===== src/rtl/serial_cmd_decoder.sv =====
// Byte-level command decoder: edge-detects rx_done into byte strobes, parses
// mode/payload/write commands, echoes every byte and times out stalled commands.
module serial_cmd_decoder #(
  parameter int PAYLOAD_BYTES = 9,
  parameter int DATA_W        = 72,
  parameter int TIMEOUT_TICKS = 16
) (
  input  logic              clk,
  input  logic              rst,
  input  logic              tick,
  input  logic              rx_done,
  input  logic [7:0]        rx_byte,
  output logic [1:0]        mode,
  output logic [DATA_W-1:0] intensities,
  output logic              pat_we,
  output logic [7:0]        pat_addr,
  output logic [DATA_W-1:0] pat_data,
  output logic              echo_go,
  output logic [7:0]        echo_byte,
  output logic              err
);
  localparam int CNT_W = $clog2(PAYLOAD_BYTES + 1);

  localparam logic [7:0] C_R = 8'h72, C_S = 8'h73, C_I = 8'h69, C_A = 8'h61;
  localparam logic [7:0] C_P = 8'h70, C_W = 8'h77, C_U = 8'h75;

  typedef enum logic [1:0] {IDLE, PAYLOAD, ADDR} st_t;

  st_t               st, st_n;
  logic              rx_done_l;
  logic              byte_valid;
  logic [CNT_W-1:0]  cnt, cnt_n;
  logic [7:0]        to_cnt, to_n;
  // Only the bytes before the last one need holding; the last byte joins
  // directly into payload_q on commit.
  logic [DATA_W-9:0] shift_q, shift_n;
  logic [DATA_W-1:0] payload_q, pay_n, int_n;
  logic [1:0]        mode_n;
  logic [7:0]        addr_n, eb_n;
  logic              we_n, echo_n, err_n;

  assign byte_valid = rx_done & ~rx_done_l;
  assign pat_data   = payload_q;

  always_ff @(posedge clk or posedge rst) begin
    if (rst) begin
      rx_done_l   <= 1'b1;
      st          <= IDLE;
      cnt         <= '0;
      to_cnt      <= '0;
      shift_q     <= '0;
      payload_q   <= '0;
      mode        <= '0;
      intensities <= '0;
      pat_addr    <= '0;
      pat_we      <= 1'b0;
      echo_go     <= 1'b0;
      echo_byte   <= '0;
      err         <= 1'b0;
    end else begin
      rx_done_l   <= rx_done;
      st          <= st_n;
      cnt         <= cnt_n;
      to_cnt      <= to_n;
      shift_q     <= shift_n;
      payload_q   <= pay_n;
      mode        <= mode_n;
      intensities <= int_n;
      pat_addr    <= addr_n;
      pat_we      <= we_n;
      echo_go     <= echo_n;
      echo_byte   <= eb_n;
      err         <= err_n;
    end
  end

  always_comb begin
    st_n    = st;
    cnt_n   = cnt;
    to_n    = to_cnt;
    shift_n = shift_q;
    pay_n   = payload_q;
    mode_n  = mode;
    int_n   = intensities;
    addr_n  = pat_addr;
    we_n    = 1'b0;
    echo_n  = 1'b0;
    eb_n    = echo_byte;
    err_n   = 1'b0;
    if (byte_valid) begin
      // A byte always beats a coincident tick, including the timeout tick.
      echo_n = 1'b1;
      eb_n   = rx_byte;
      to_n   = '0;
      case (st)
        IDLE: begin
          case (rx_byte)
            C_R:     mode_n = 2'd1;
            C_S:     mode_n = 2'd2;
            C_I:     mode_n = 2'd3;
            C_A:     mode_n = 2'd0;
            C_P:     begin cnt_n = '0; st_n = PAYLOAD; end
            C_W:     st_n = ADDR;
            C_U:     int_n = payload_q;
            default: err_n = 1'b1;
          endcase
        end
        PAYLOAD: begin
          shift_n = {shift_q[DATA_W-17:0], rx_byte};
          cnt_n   = cnt + 1'b1;
          if (cnt == CNT_W'(PAYLOAD_BYTES - 1)) begin
            pay_n = {shift_q, rx_byte};
            st_n  = IDLE;
          end
        end
        ADDR: begin
          addr_n = rx_byte;
          we_n   = 1'b1;
          st_n   = IDLE;
        end
        default: st_n = IDLE;
      endcase
    end else if (tick && st != IDLE) begin
      if (to_cnt == 8'(TIMEOUT_TICKS - 1)) begin
        st_n  = IDLE;
        to_n  = '0;
        err_n = 1'b1;
      end else begin
        to_n = to_cnt + 8'd1;
      end
    end
  end
endmodule

===== config.mk =====
export PLATFORM = ihp-sg13g2
export DESIGN_NAME = serial_cmd_decoder
export DESIGN_NICKNAME = d
export VERILOG_FILES = /design/src/rtl/serial_cmd_decoder.sv
export SDC_FILE = /design/constraint.sdc
export NUM_CORES = 1
export LEC_CHECK = 0
export BUFFER_PORTS_ARGS = -buffer_cell sg13g2_buf_2
export CORE_MARGIN = 22
export CORE_UTILIZATION = 50
export DETAILED_ROUTE_END_ITERATION = 10
export PLACE_DENSITY = 0.83
export RECOVER_POWER = 50
export SLEW_MARGIN = 10
export SYNTH_ARGS = -nofsm -noshare
export SYNTH_HDL_FRONTEND = slang
export SYNTH_SLANG_ARGS = --single-unit

===== constraint.sdc =====
create_clock -name clk -period 7.8 [get_ports clk]
set_clock_uncertainty 0.05 [all_clocks]
set_input_delay 0 -clock clk [delete_from_list [all_inputs] [get_ports clk]]
set_output_delay 0 -clock clk [all_outputs]
set_load 0.02 [all_outputs]

==> impl_metrics.env, run 1 <==
export IMPL_avgSynthCellArea_um2=29.1
export IMPL_initial_core_util_pct=51.1
export IMPL_antenna_found_initial=0
export IMPL_stdcell_area_mm2=0.0207
export IMPL_cts_hold_buf=10
export IMPL_multiInputGateArea_mm2=0.00497
export IMPL_grt_max_degree=9
export IMPL_p_sw_share_pct=14.3
export IMPL_nFillCells=1673
export IMPL_wl_metal2_um=16200
export IMPL_crit_buf_inv=4
export IMPL_yosys_register_bits=244
export IMPL_clockBufferDepth=3
export IMPL_irDropWorstVdd_uv=1600
export IMPL_p_comb_share_pct=2.7
export IMPL_cp_end_kind="flop"
export IMPL_cts_setup_buffers=0
export IMPL_detailed_place_hpwl_um=23300
export IMPL_route_metal4_wl_um=271
export IMPL_fp_dieH_um=233
export IMPL_grt_overflow=0
export IMPL_drtPass1Iterations=4
export IMPL_clockRootBuffer="buf_8"
export IMPL_vias_per_cell=6.27
export IMPL_gp_congestion=0.585
export IMPL_ioPinCount=177
export IMPL_seq_area_frac_synth_pct=67.2
export IMPL_grt_setup_unrepaired="no"
export IMPL_max_stage_delay_ps=780
export IMPL_grt_pass1_wl_um=46700
export IMPL_vias=5545
export IMPL_slew_headroom_pct=60.7
export IMPL_critPathKind="flop to flop"
export IMPL_n_tap_cell=0
export IMPL_ys_flop_type="dfrbpq_1"
export IMPL_rr_startpoint="rx_done_l"
export IMPL_fmax_ghz=0.395
export IMPL_antenna_left=0
export IMPL_wl_per_cell_um=34.7
export IMPL_status="complete, no violations"
export IMPL_regArea_mm2=0.0120
export IMPL_crit_top_cell="buf_1"
export IMPL_cts_sinks=244
export IMPL_syn_inst=611
export IMPL_critPathMaxFanout=8
export IMPL_hold_viol_final=0
export IMPL_routed_wirelength_um=30600
export IMPL_ys_warn_count=1
export IMPL_path_cells="nand2_1 > inv_1 > nand3_1 > nor4_1 > buf_1 > buf_1 > buf_1 > mux2_1"
export IMPL_tns_ps=0
export IMPL_nNetsFinal=896
export IMPL_period_minus_slack_ps=2530
export IMPL_synth_net_count=623
export IMPL_placed_area_mm2=0.0192
export IMPL_cts_resized_gates=0
export IMPL_grt_total_usage_pct=7.52
export IMPL_switchingPower_uw=408
export IMPL_final_common_cell="buf_1"
export IMPL_drive_gt1_share_pct=6.45
export IMPL_period_share_pct=32.5
export IMPL_layout_common_cells="246 x buf_1, 244 x dfrbpq_1, 223 x mux2_1, 32 x buf_16, 17 x inv_1"
export IMPL_critPathRequiredTime_ps=7920
export IMPL_slew_viol_final=0
export IMPL_drt_iter0_drc=301
export IMPL_p_per_area_mw_per_mm2=138
export IMPL_cts_buffers=40
export IMPL_drv_cap=0
export IMPL_numPortBuffers=176
export IMPL_pwr_share_seq_pct=61.3
export IMPL_syn_to_final_growth_pct=16.6
export IMPL_clockPowerShare_pct=36.0
export IMPL_fanout_violations=0
export IMPL_n_antenna_cell=0
export IMPL_crit_family="buffers and inverters"
export IMPL_core_area_mm2=0.0349
export IMPL_cp_start_kind="flop"
export IMPL_hold_class="primary input to flop"
export IMPL_tightest_slew_ps=985
export IMPL_leakagePower_nw=1030
export IMPL_row_count=49
export IMPL_synth_cell_types=35
export IMPL_syn_area_mm2=0.0178
export IMPL_setup_viol=0
export IMPL_metal3_length_um=14100
export IMPL_cp_arrival_ps=2650
export IMPL_fp_dieW_um=233
export IMPL_critPathSlowestCell="nor4_1"
export IMPL_drc=0
export IMPL_grt_pass1_vias=6104
export IMPL_htree_levels=3
export IMPL_dieArea_mm2=0.0541
export IMPL_insertion_delay_ps=290
export IMPL_cts_clk_slew_worst_paths_ps=20
export IMPL_cts_tree="built"
export IMPL_internal_power_mw=2.45
export IMPL_min_from="rx_byte[4]"
export IMPL_crit_start="rx_done_l"
-- cell type report --
cell class                      instances  area share [%]
Timing Repair Buffer                  266            9.83
Multi-Input combinational cell        314            24.0
Clock inverter                          1          0.0525
Clock buffer                           41            8.02
Sequential cell                       244            57.6
Inverter                               18           0.481
-- power groups by stage --
| stage | logic (mW) | clock network, mW | registers, mW |
|---|---|---|---|
| after floorplan | 0.0491 | 0 | 1.78 |
| after global placement | 0.0731 | 0 | 1.77 |
| after detailed placement | 0.0753 | 0 | 1.77 |
| after CTS | 0.0786 | 1.04 | 1.75 |
| after global routing | 0.0838 | 1.08 | 1.76 |
| final | 0.0762 | 1.03 | 1.75 |
-- tightest hold or removal path: stages --
cell and delay [ps]:
buf_2 70, nand2b_2 70, nor4_2 70, a22oi_1 70, o21ai_1 70
-- state kept, by name, summed over array words and instances, names as in the netlist --
signal and count:
to_cnt 8, intensities 72, pat_addr 8, err 1
pat_we 1, echo_go 1, shift_q 64, mode 2
cnt 4, pat_data 72, rx_done_l 1, echo_byte 8
st 2
-- final timing paths --
kind	to	slack, ps	cells past startpoint
setup reg to reg	intensities[35]	5270	8
hold reg to reg	echo_byte[3]	250	2
min in group asynchronous	intensities[70]	380	3
hold / removal	st[0]	70	5
max in group asynchronous	intensities[29]	5980	9
setup / recovery	intensities[35]	5270	8
-- layer usage --
metal | GRT usage [%] | part of all wire, %
Metal3 | 12.4 | 46
Metal2 | 18.3 | 53
Metal4 | 0 | 0.88
Metal5 | 0 | 0
-- through the flow --
stage / setup slack [ps] / power [mW] / cells / hold WS (ps) / util, %
floorplan: 3420 / 1.83 / 611 / 0.838 / -
finish: 5270 / 2.86 / 884 / 65.3 / 59.5
global placement: 5770 / 1.84 / 832 / 86.5 / 55.2
CTS: 5650 / 2.87 / 884 / 33.4 / 60.4
global route: 5070 / 2.92 / 884 / 86.5 / 59.5
detailed placement: 5650 / 1.84 / 832 / 95.8 / 55.2
-- cells in the mapped netlist (5+ instances only) --
| cell type | count | share of area (%) |
|---|---|---|
| nand2_1 | 8 | 0.33 |
| nand2b_1 | 5 | 0.25 |
| inv_1 | 16 | 0.49 |
| dfrbpq_1 | 244 | 67 |
| o21ai_1 | 10 | 0.51 |
| buf_2 | 11 | 0.56 |
| nor3_1 | 10 | 0.51 |
| xnor2_1 | 5 | 0.41 |
| nor2_1 | 11 | 0.45 |
| mux2_1 | 223 | 23 |
| buf_8 | 11 | 1.5 |
| buf_16 | 7 | 1.8 |
-- cell families after synthesis --
logic type	after synthesis	share of synthesized area [%]
DFF	244	67.2
and+or+nand+nor	66	3.74
buffers and inverters	53	4.74
AOI/OAI and AO/OA	19	1.10
xor gates and xnor gates	6	0.489
muxes	223	22.7
Note: power is estimated with default switching activity, not from simulation.
==> run 2, diff against run 1 <==
==> constraint.sdc (replaced) <==
create_clock -name clk -period 2.61 [get_ports clk]
set_clock_uncertainty 0.05 [all_clocks]
set_input_delay 0 -clock clk [delete_from_list [all_inputs] [get_ports clk]]
set_output_delay 0 -clock clk [all_outputs]
set_load 0.02 [all_outputs]
==> impl_metrics.env, run 2 (synthesized netlist as in run 1, its figures left out) <==
export IMPL_gp_congestion=0.579
export IMPL_power_mw=8.53
export IMPL_period_share_pct=82.8
export IMPL_n_antenna_cell=0
export IMPL_final_common_cell="dfrbpq_1"
export IMPL_cts_resized_gates=0
export IMPL_min_path_cells=5
export IMPL_grt_total_usage_pct=7.48
export IMPL_rr_worst_depth=8
export IMPL_nNetsFinal=893
export IMPL_cts_hold_buf=9
export IMPL_core_area_mm2=0.0349
export IMPL_leakagePower_nw=1030
export IMPL_r2r_slack_ps=450
export IMPL_cts_tree="built"
export IMPL_detailed_place_hpwl_um=23400
export IMPL_n_tap_cell=0
export IMPL_dp_slack_ps=531
export IMPL_period_minus_slack_ps=2160
export IMPL_route_metal4_wl_um=138
export IMPL_setup_viol=0
export IMPL_irDropWorstVdd_uv=4360
export IMPL_dp_cells=830
export IMPL_syn_to_final_growth_pct=16.6
export IMPL_status="complete, no violations"
export IMPL_dieArea_mm2=0.0541
export IMPL_critPathMaxFanout=8
export IMPL_tightest_slew_ps=600
export IMPL_row_count=49
export IMPL_slew_viol_final=0
export IMPL_fp_dieH_um=233
export IMPL_critPathKind="flop to flop"
export IMPL_critPathRequiredTime_ps=2720
export IMPL_slew_headroom_pct=76.1
export IMPL_drc=0
export IMPL_grt_overflow=0
export IMPL_drive_gt1_share_pct=7.60
export IMPL_grt_setup_unrepaired="no"
export IMPL_fanout_violations=0
export IMPL_insertion_delay_ps=290
export IMPL_vias_per_cell=6.24
export IMPL_htree_levels=3
export IMPL_cts_sinks=244
export IMPL_cp_arrival_ps=2270
export IMPL_initial_core_util_pct=51.1
export IMPL_fmax_ghz=0.463
export IMPL_cts_buffers=40
export IMPL_cts_clk_slew_worst_paths_ps=30
export IMPL_clockRootBuffer="buf_8"
export IMPL_antenna_found_initial=0
export IMPL_hold_viol_final=0
export IMPL_wl_per_cell_um=34.7
export IMPL_hold_class="primary input to flop"
export IMPL_setup_slack_ps=449
export IMPL_rr_startpoint="rx_done_l"
export IMPL_metal3_length_um=14200
export IMPL_cp_start_kind="flop"
export IMPL_vias=5498
export IMPL_min_to="st[0]"
export IMPL_finalNonFillerCells=881
export IMPL_routed_wirelength_um=30500
export IMPL_tns_ps=0
export IMPL_grt_pass1_vias=5989
export IMPL_fp_dieW_um=233
export IMPL_min_from="rx_byte[4]"
export IMPL_antenna_left=0
export IMPL_drv_cap=0
export IMPL_cts_setup_buffers=0
export IMPL_drt_iter0_drc=224
export IMPL_wl_metal2_um=16200
export IMPL_drtPass1Iterations=4
export IMPL_regToRegEndpoint="intensities[11]"
export IMPL_grt_pass1_wl_um=46300
export IMPL_cp_end_kind="flop"
export IMPL_ioPinCount=177
export IMPL_p_per_area_mw_per_mm2=411
export IMPL_clockBufferDepth=3
export IMPL_nFillCells=1668
export IMPL_numPortBuffers=176
export IMPL_grt_max_degree=9
export IMPL_layout_common_cells="244 x dfrbpq_1, 238 x buf_1, 223 x mux2_1, 32 x buf_16, 16 x inv_1"
==> run 2: cell count changes in the layout (fill, tap and decap cells not counted), sizes merged <==
| cell | previous run | this run |
|---|---|---|
| dlygate4sd3 | 10 | 9 |
| buf | 297 | 295 |
==> run 2: per-stage QoR <==
stage / utilization [%] / hold slack, ps / cell area, µm²
after floorplan: - / 0.838 / 17800
after global placement: 55.2 / 84.6 / 19200
after detailed placement: 55.2 / 83.9 / 19200
after CTS: 60.4 / 38.2 / 21100
after global routing: 59.5 / 56.3 / 20700
final: 59.5 / 61.5 / 20700
==> run 2: layout make-up <==
type	instances	area, µm²	area share [%]
Sequential cell	244	12000	57.6
Multi-Input combinational cell	314	4990	24.1
Timing Repair Buffer	263	2020	9.76
Clock buffer	41	1660	8.02
Inverter	18	102	0.490
Clock inverter	1	10.9	0.0525
==> run 2: metal layers <==
| metal | GRT usage (%) | share of wire [%] |
|---|---|---|
| Metal2 | 18.3 | 53 |
| Metal3 | 12.2 | 46 |
| Metal4 | 0 | 0.45 |
| Metal5 | 0 | 0.020 |
==> run 2: critical path: stages, from the launching register on <==
cell and delay [ps]:
dfrbpq_1 180, nand2_1 180, buf_1 200, inv_2 70, nand3_1 130, nor4_2 500, buf_4 290, buf_1 220
mux2_1 220
==> run 2: power by group <==
group	switching [mW]	internal (mW)
clock	1.03	2.03
sequential	0.0508	5.19
combinational	0.128	0.0965
==> run 2: worst max path at each step <==
stage / start / to / cells past startpoint
CTS: rx_done_l / intensities[11] / 8
global placement: rx_done_l / intensities[13] / 8
finish: rx_done_l / intensities[11] / 8
detailed placement: rx_done_l / intensities[11] / 8
global route: rx_done_l / intensities[11] / 8
floorplan: rst / cnt[0] / 1
==> run 3, diff against run 2 <==
--- a/config.mk
+++ b/config.mk
@@ -5,11 +5,12 @@
 export SDC_FILE = /design/constraint.sdc
 export NUM_CORES = 1
 export LEC_CHECK = 0
+export ABC_AREA = 1
 export BUFFER_PORTS_ARGS = -buffer_cell sg13g2_buf_2
 export CORE_MARGIN = 22
 export CORE_UTILIZATION = 50
 export DETAILED_ROUTE_END_ITERATION = 10
-export PLACE_DENSITY = 0.83
+export PLACE_DENSITY = 0.85
 export RECOVER_POWER = 50
 export SLEW_MARGIN = 10
 export SYNTH_ARGS = -nofsm -noshare
==> constraint.sdc (replaced) <==
create_clock -name clk -period 1.9 [get_ports clk]
set_clock_uncertainty 0.05 [all_clocks]
set_input_delay 0 -clock clk [delete_from_list [all_inputs] [get_ports clk]]
set_output_delay 0 -clock clk [all_outputs]
set_load 0.02 [all_outputs]
==> impl_metrics.env, run 3 <==
export IMPL_cts_clk_slew_worst_paths_ps=20
export IMPL_switchingPower_mw=3.15
export IMPL_internal_power_mw=11.9
export IMPL_ys_flop_type="dfrbpq_1"
export IMPL_critPathKind="primary input to flop"
export IMPL_holdWs_ps=87.2
export IMPL_detailed_place_hpwl_um=27200
export IMPL_p_comb_share_pct=12.3
export IMPL_hold_viol_final=0
export IMPL_critPathMaxFanout=8
export IMPL_ioPinCount=177
export IMPL_synth_cell_types=24
export IMPL_layout_common_cells="244 x nand2_1, 244 x dfrbpq_1, 237 x buf_1, 223 x o21ai_1, 162 x inv_1"
export IMPL_slew_viol_final=0
export IMPL_fp_dieH_um=235
export IMPL_grt_overflow=0
export IMPL_cts_sinks=244
export IMPL_max_stage_delay_ps=370
export IMPL_crit_start="rx_done"
export IMPL_routed_wirelength_um=35300
export IMPL_cts_resized_gates=0
export IMPL_critPathSlowestCell="dlygate4sd3_1"
export IMPL_clockBufferDepth=3
export IMPL_n_antenna_cell=0
export IMPL_status="complete, no violations"
export IMPL_muxShareOfSynthArea_pct=0
export IMPL_p_sw_share_pct=20.9
export IMPL_nNetsFinal=1330
export IMPL_grt_setup_unrepaired="no"
export IMPL_hold_class="primary input to flop"
export IMPL_cts_setup_buffers=0
export IMPL_numPortBuffers=176
export IMPL_clockPowerShare_pct=28.2
export IMPL_initial_core_util_pct=50.5
export IMPL_clockRootBuffer="buf_8"
export IMPL_dieArea_mm2=0.0551
export IMPL_vias=7552
export IMPL_period_share_pct=84.2
export IMPL_cp_start_kind="primary input"
export IMPL_drv_cap=0
export IMPL_wl_per_cell_um=26.8
export IMPL_core_area_mm2=0.0360
export IMPL_tightest_slew_ps=314
export IMPL_synth_compound_area_share_pct=12.0
export IMPL_min_from="tick"
export IMPL_synth_area_top_cells="dfrbpq_1 66%, o21ai_1 11%, nand2_1 9.7%"
export IMPL_drt_iter0_drc=294
export IMPL_syn_to_final_growth_pct=18.8
export IMPL_p_per_area_mw_per_mm2=698
export IMPL_fp_dieW_um=235
export IMPL_slew_headroom_pct=87.5
export IMPL_grt_pass1_wl_um=53800
export IMPL_leakagePower_nw=1040
export IMPL_path_cells="dlygate4sd3_1 > buf_1 > nand2_1 > inv_4 > nand2_2 > nor2_2 > nand2_2 > buf_1 > buf_1 > buf_1 > nand2_1 > o21ai_1"
export IMPL_cts_buffers=40
export IMPL_synth_largest_area_cell="dfrbpq_1"
export IMPL_nFillCells=1839
export IMPL_yosysMostFrequentCell="dfrbpq_1"
export IMPL_vias_per_cell=5.73
export IMPL_cts_tree="built"
export IMPL_synth_net_count=1025
export IMPL_setup_viol=0
export IMPL_cp_end_kind="flop"
export IMPL_drive_gt1_share_pct=9.18
export IMPL_synth_top_area_share_pct=65.7
export IMPL_crit_top_cell="buf_1"
export IMPL_critPathRequiredTime_ps=2010
export IMPL_seq_area_frac_synth_pct=65.7
export IMPL_syn_area_mm2=0.0182
export IMPL_setup_slack_ps=301
export IMPL_cts_hold_buf=9
export IMPL_fanout_violations=0
export IMPL_avgSynthCellArea_um2=17.9
export IMPL_antenna_left=0
export IMPL_ys_warn_count=1
export IMPL_rr_startpoint="rx_done_l"
export IMPL_grt_max_degree=9
export IMPL_grt_total_usage_pct=8.42
export IMPL_synth_xor_area_share_pct=0
export IMPL_antenna_found_initial=0
export IMPL_ys_top_cells_by_count="244 x dfrbpq_1, 243 x nand2_1, 223 x o21ai_1"
export IMPL_grt_pass1_vias=7624
export IMPL_row_count=50
export IMPL_n_tap_cell=0
export IMPL_syn_inst=1013
export IMPL_pwr_share_seq_pct=59.4
export IMPL_irDropWorstVdd_uv=10400
export IMPL_htree_levels=3
export IMPL_period_minus_slack_ps=1600
export IMPL_tns_ps=0
export IMPL_cp_arrival_ps=1710
export IMPL_insertion_delay_ps=290
export IMPL_yosys_register_bits=244
export IMPL_fmax_ghz=0.625
export IMPL_drtPass1Iterations=6
export IMPL_synth_comb_area_leader="simple AND/OR/NAND/NOR gates"
export IMPL_dp_slack_ps=360
export IMPL_gp_congestion=0.551
export IMPL_synth_simple_area_share_pct=13.2
export IMPL_drc=0
export IMPL_power_mw=15.1
==> run 3: layout make-up <==
class / count / area [µm²] / area share (%)
sequential: 244 / 12000 / 55.3
multi-input combinational: 553 / 4560 / 21.1
clock buffer: 41 / 1660 / 7.70
timing repair buffer: 314 / 2500 / 11.6
clock inverter: 1 / 10.9 / 0.0504
inverter: 165 / 907 / 4.20
==> run 3: worst paths after layout <==
path,to,slack [ps],cells after the start
max,intensities[53],300,12
min,to_cnt[5],90,5
max reg2reg,intensities[53],300,10
min reg2reg,shift_q[13],230,2
max in group asynchronous,intensities[52],890,6
min in group asynchronous,intensities[15],140,3
==> run 3: critical path, delay by kind of cell <==
family | cells | cell delay [ps]
and+or+nand+nor | 5 | 600
buffers and inverters | 6 | 1060
AOI/OAI and AO/OA | 1 | 60
==> run 3: through the flow <==
stage	util (%)	area (µm²)	instances
finish	60.0	21600	1318
global route	60.0	21600	1318
CTS	60.7	21800	1318
detailed placement	55.6	20000	1267
global placement	55.6	20000	1267
floorplan	-	18200	1013
==> run 3: metal layers <==
metal   vias to the layer above  wire length, µm  track usage [%]
Metal3                      120            14900             12.6
Metal5                        -                0                0
Metal4                        0              747            0.128
Metal1                     3998                -                -
Metal2                     3434            19600             22.0
==> run 3: logic make-up after synthesis <==
group                  count (synthesis)
AOI/OAI and AO/OA                    239
DFF                                  244
and+or+nand+nor                      314
buffers and inverters                216
==> run 3: power by group through the flow <==
stage | clock [mW] | sequential (mW) | combinational, mW
2_1_floorplan | 0 | 9.12 | 0.888
3_3_place_gp | 0 | 8.99 | 1.82
3_5_place_dp | 0 | 9.01 | 1.88
4_1_cts | 4.29 | 8.96 | 1.92
5_1_grt | 4.46 | 9.04 | 2.08
6_report | 4.25 | 8.95 | 1.86
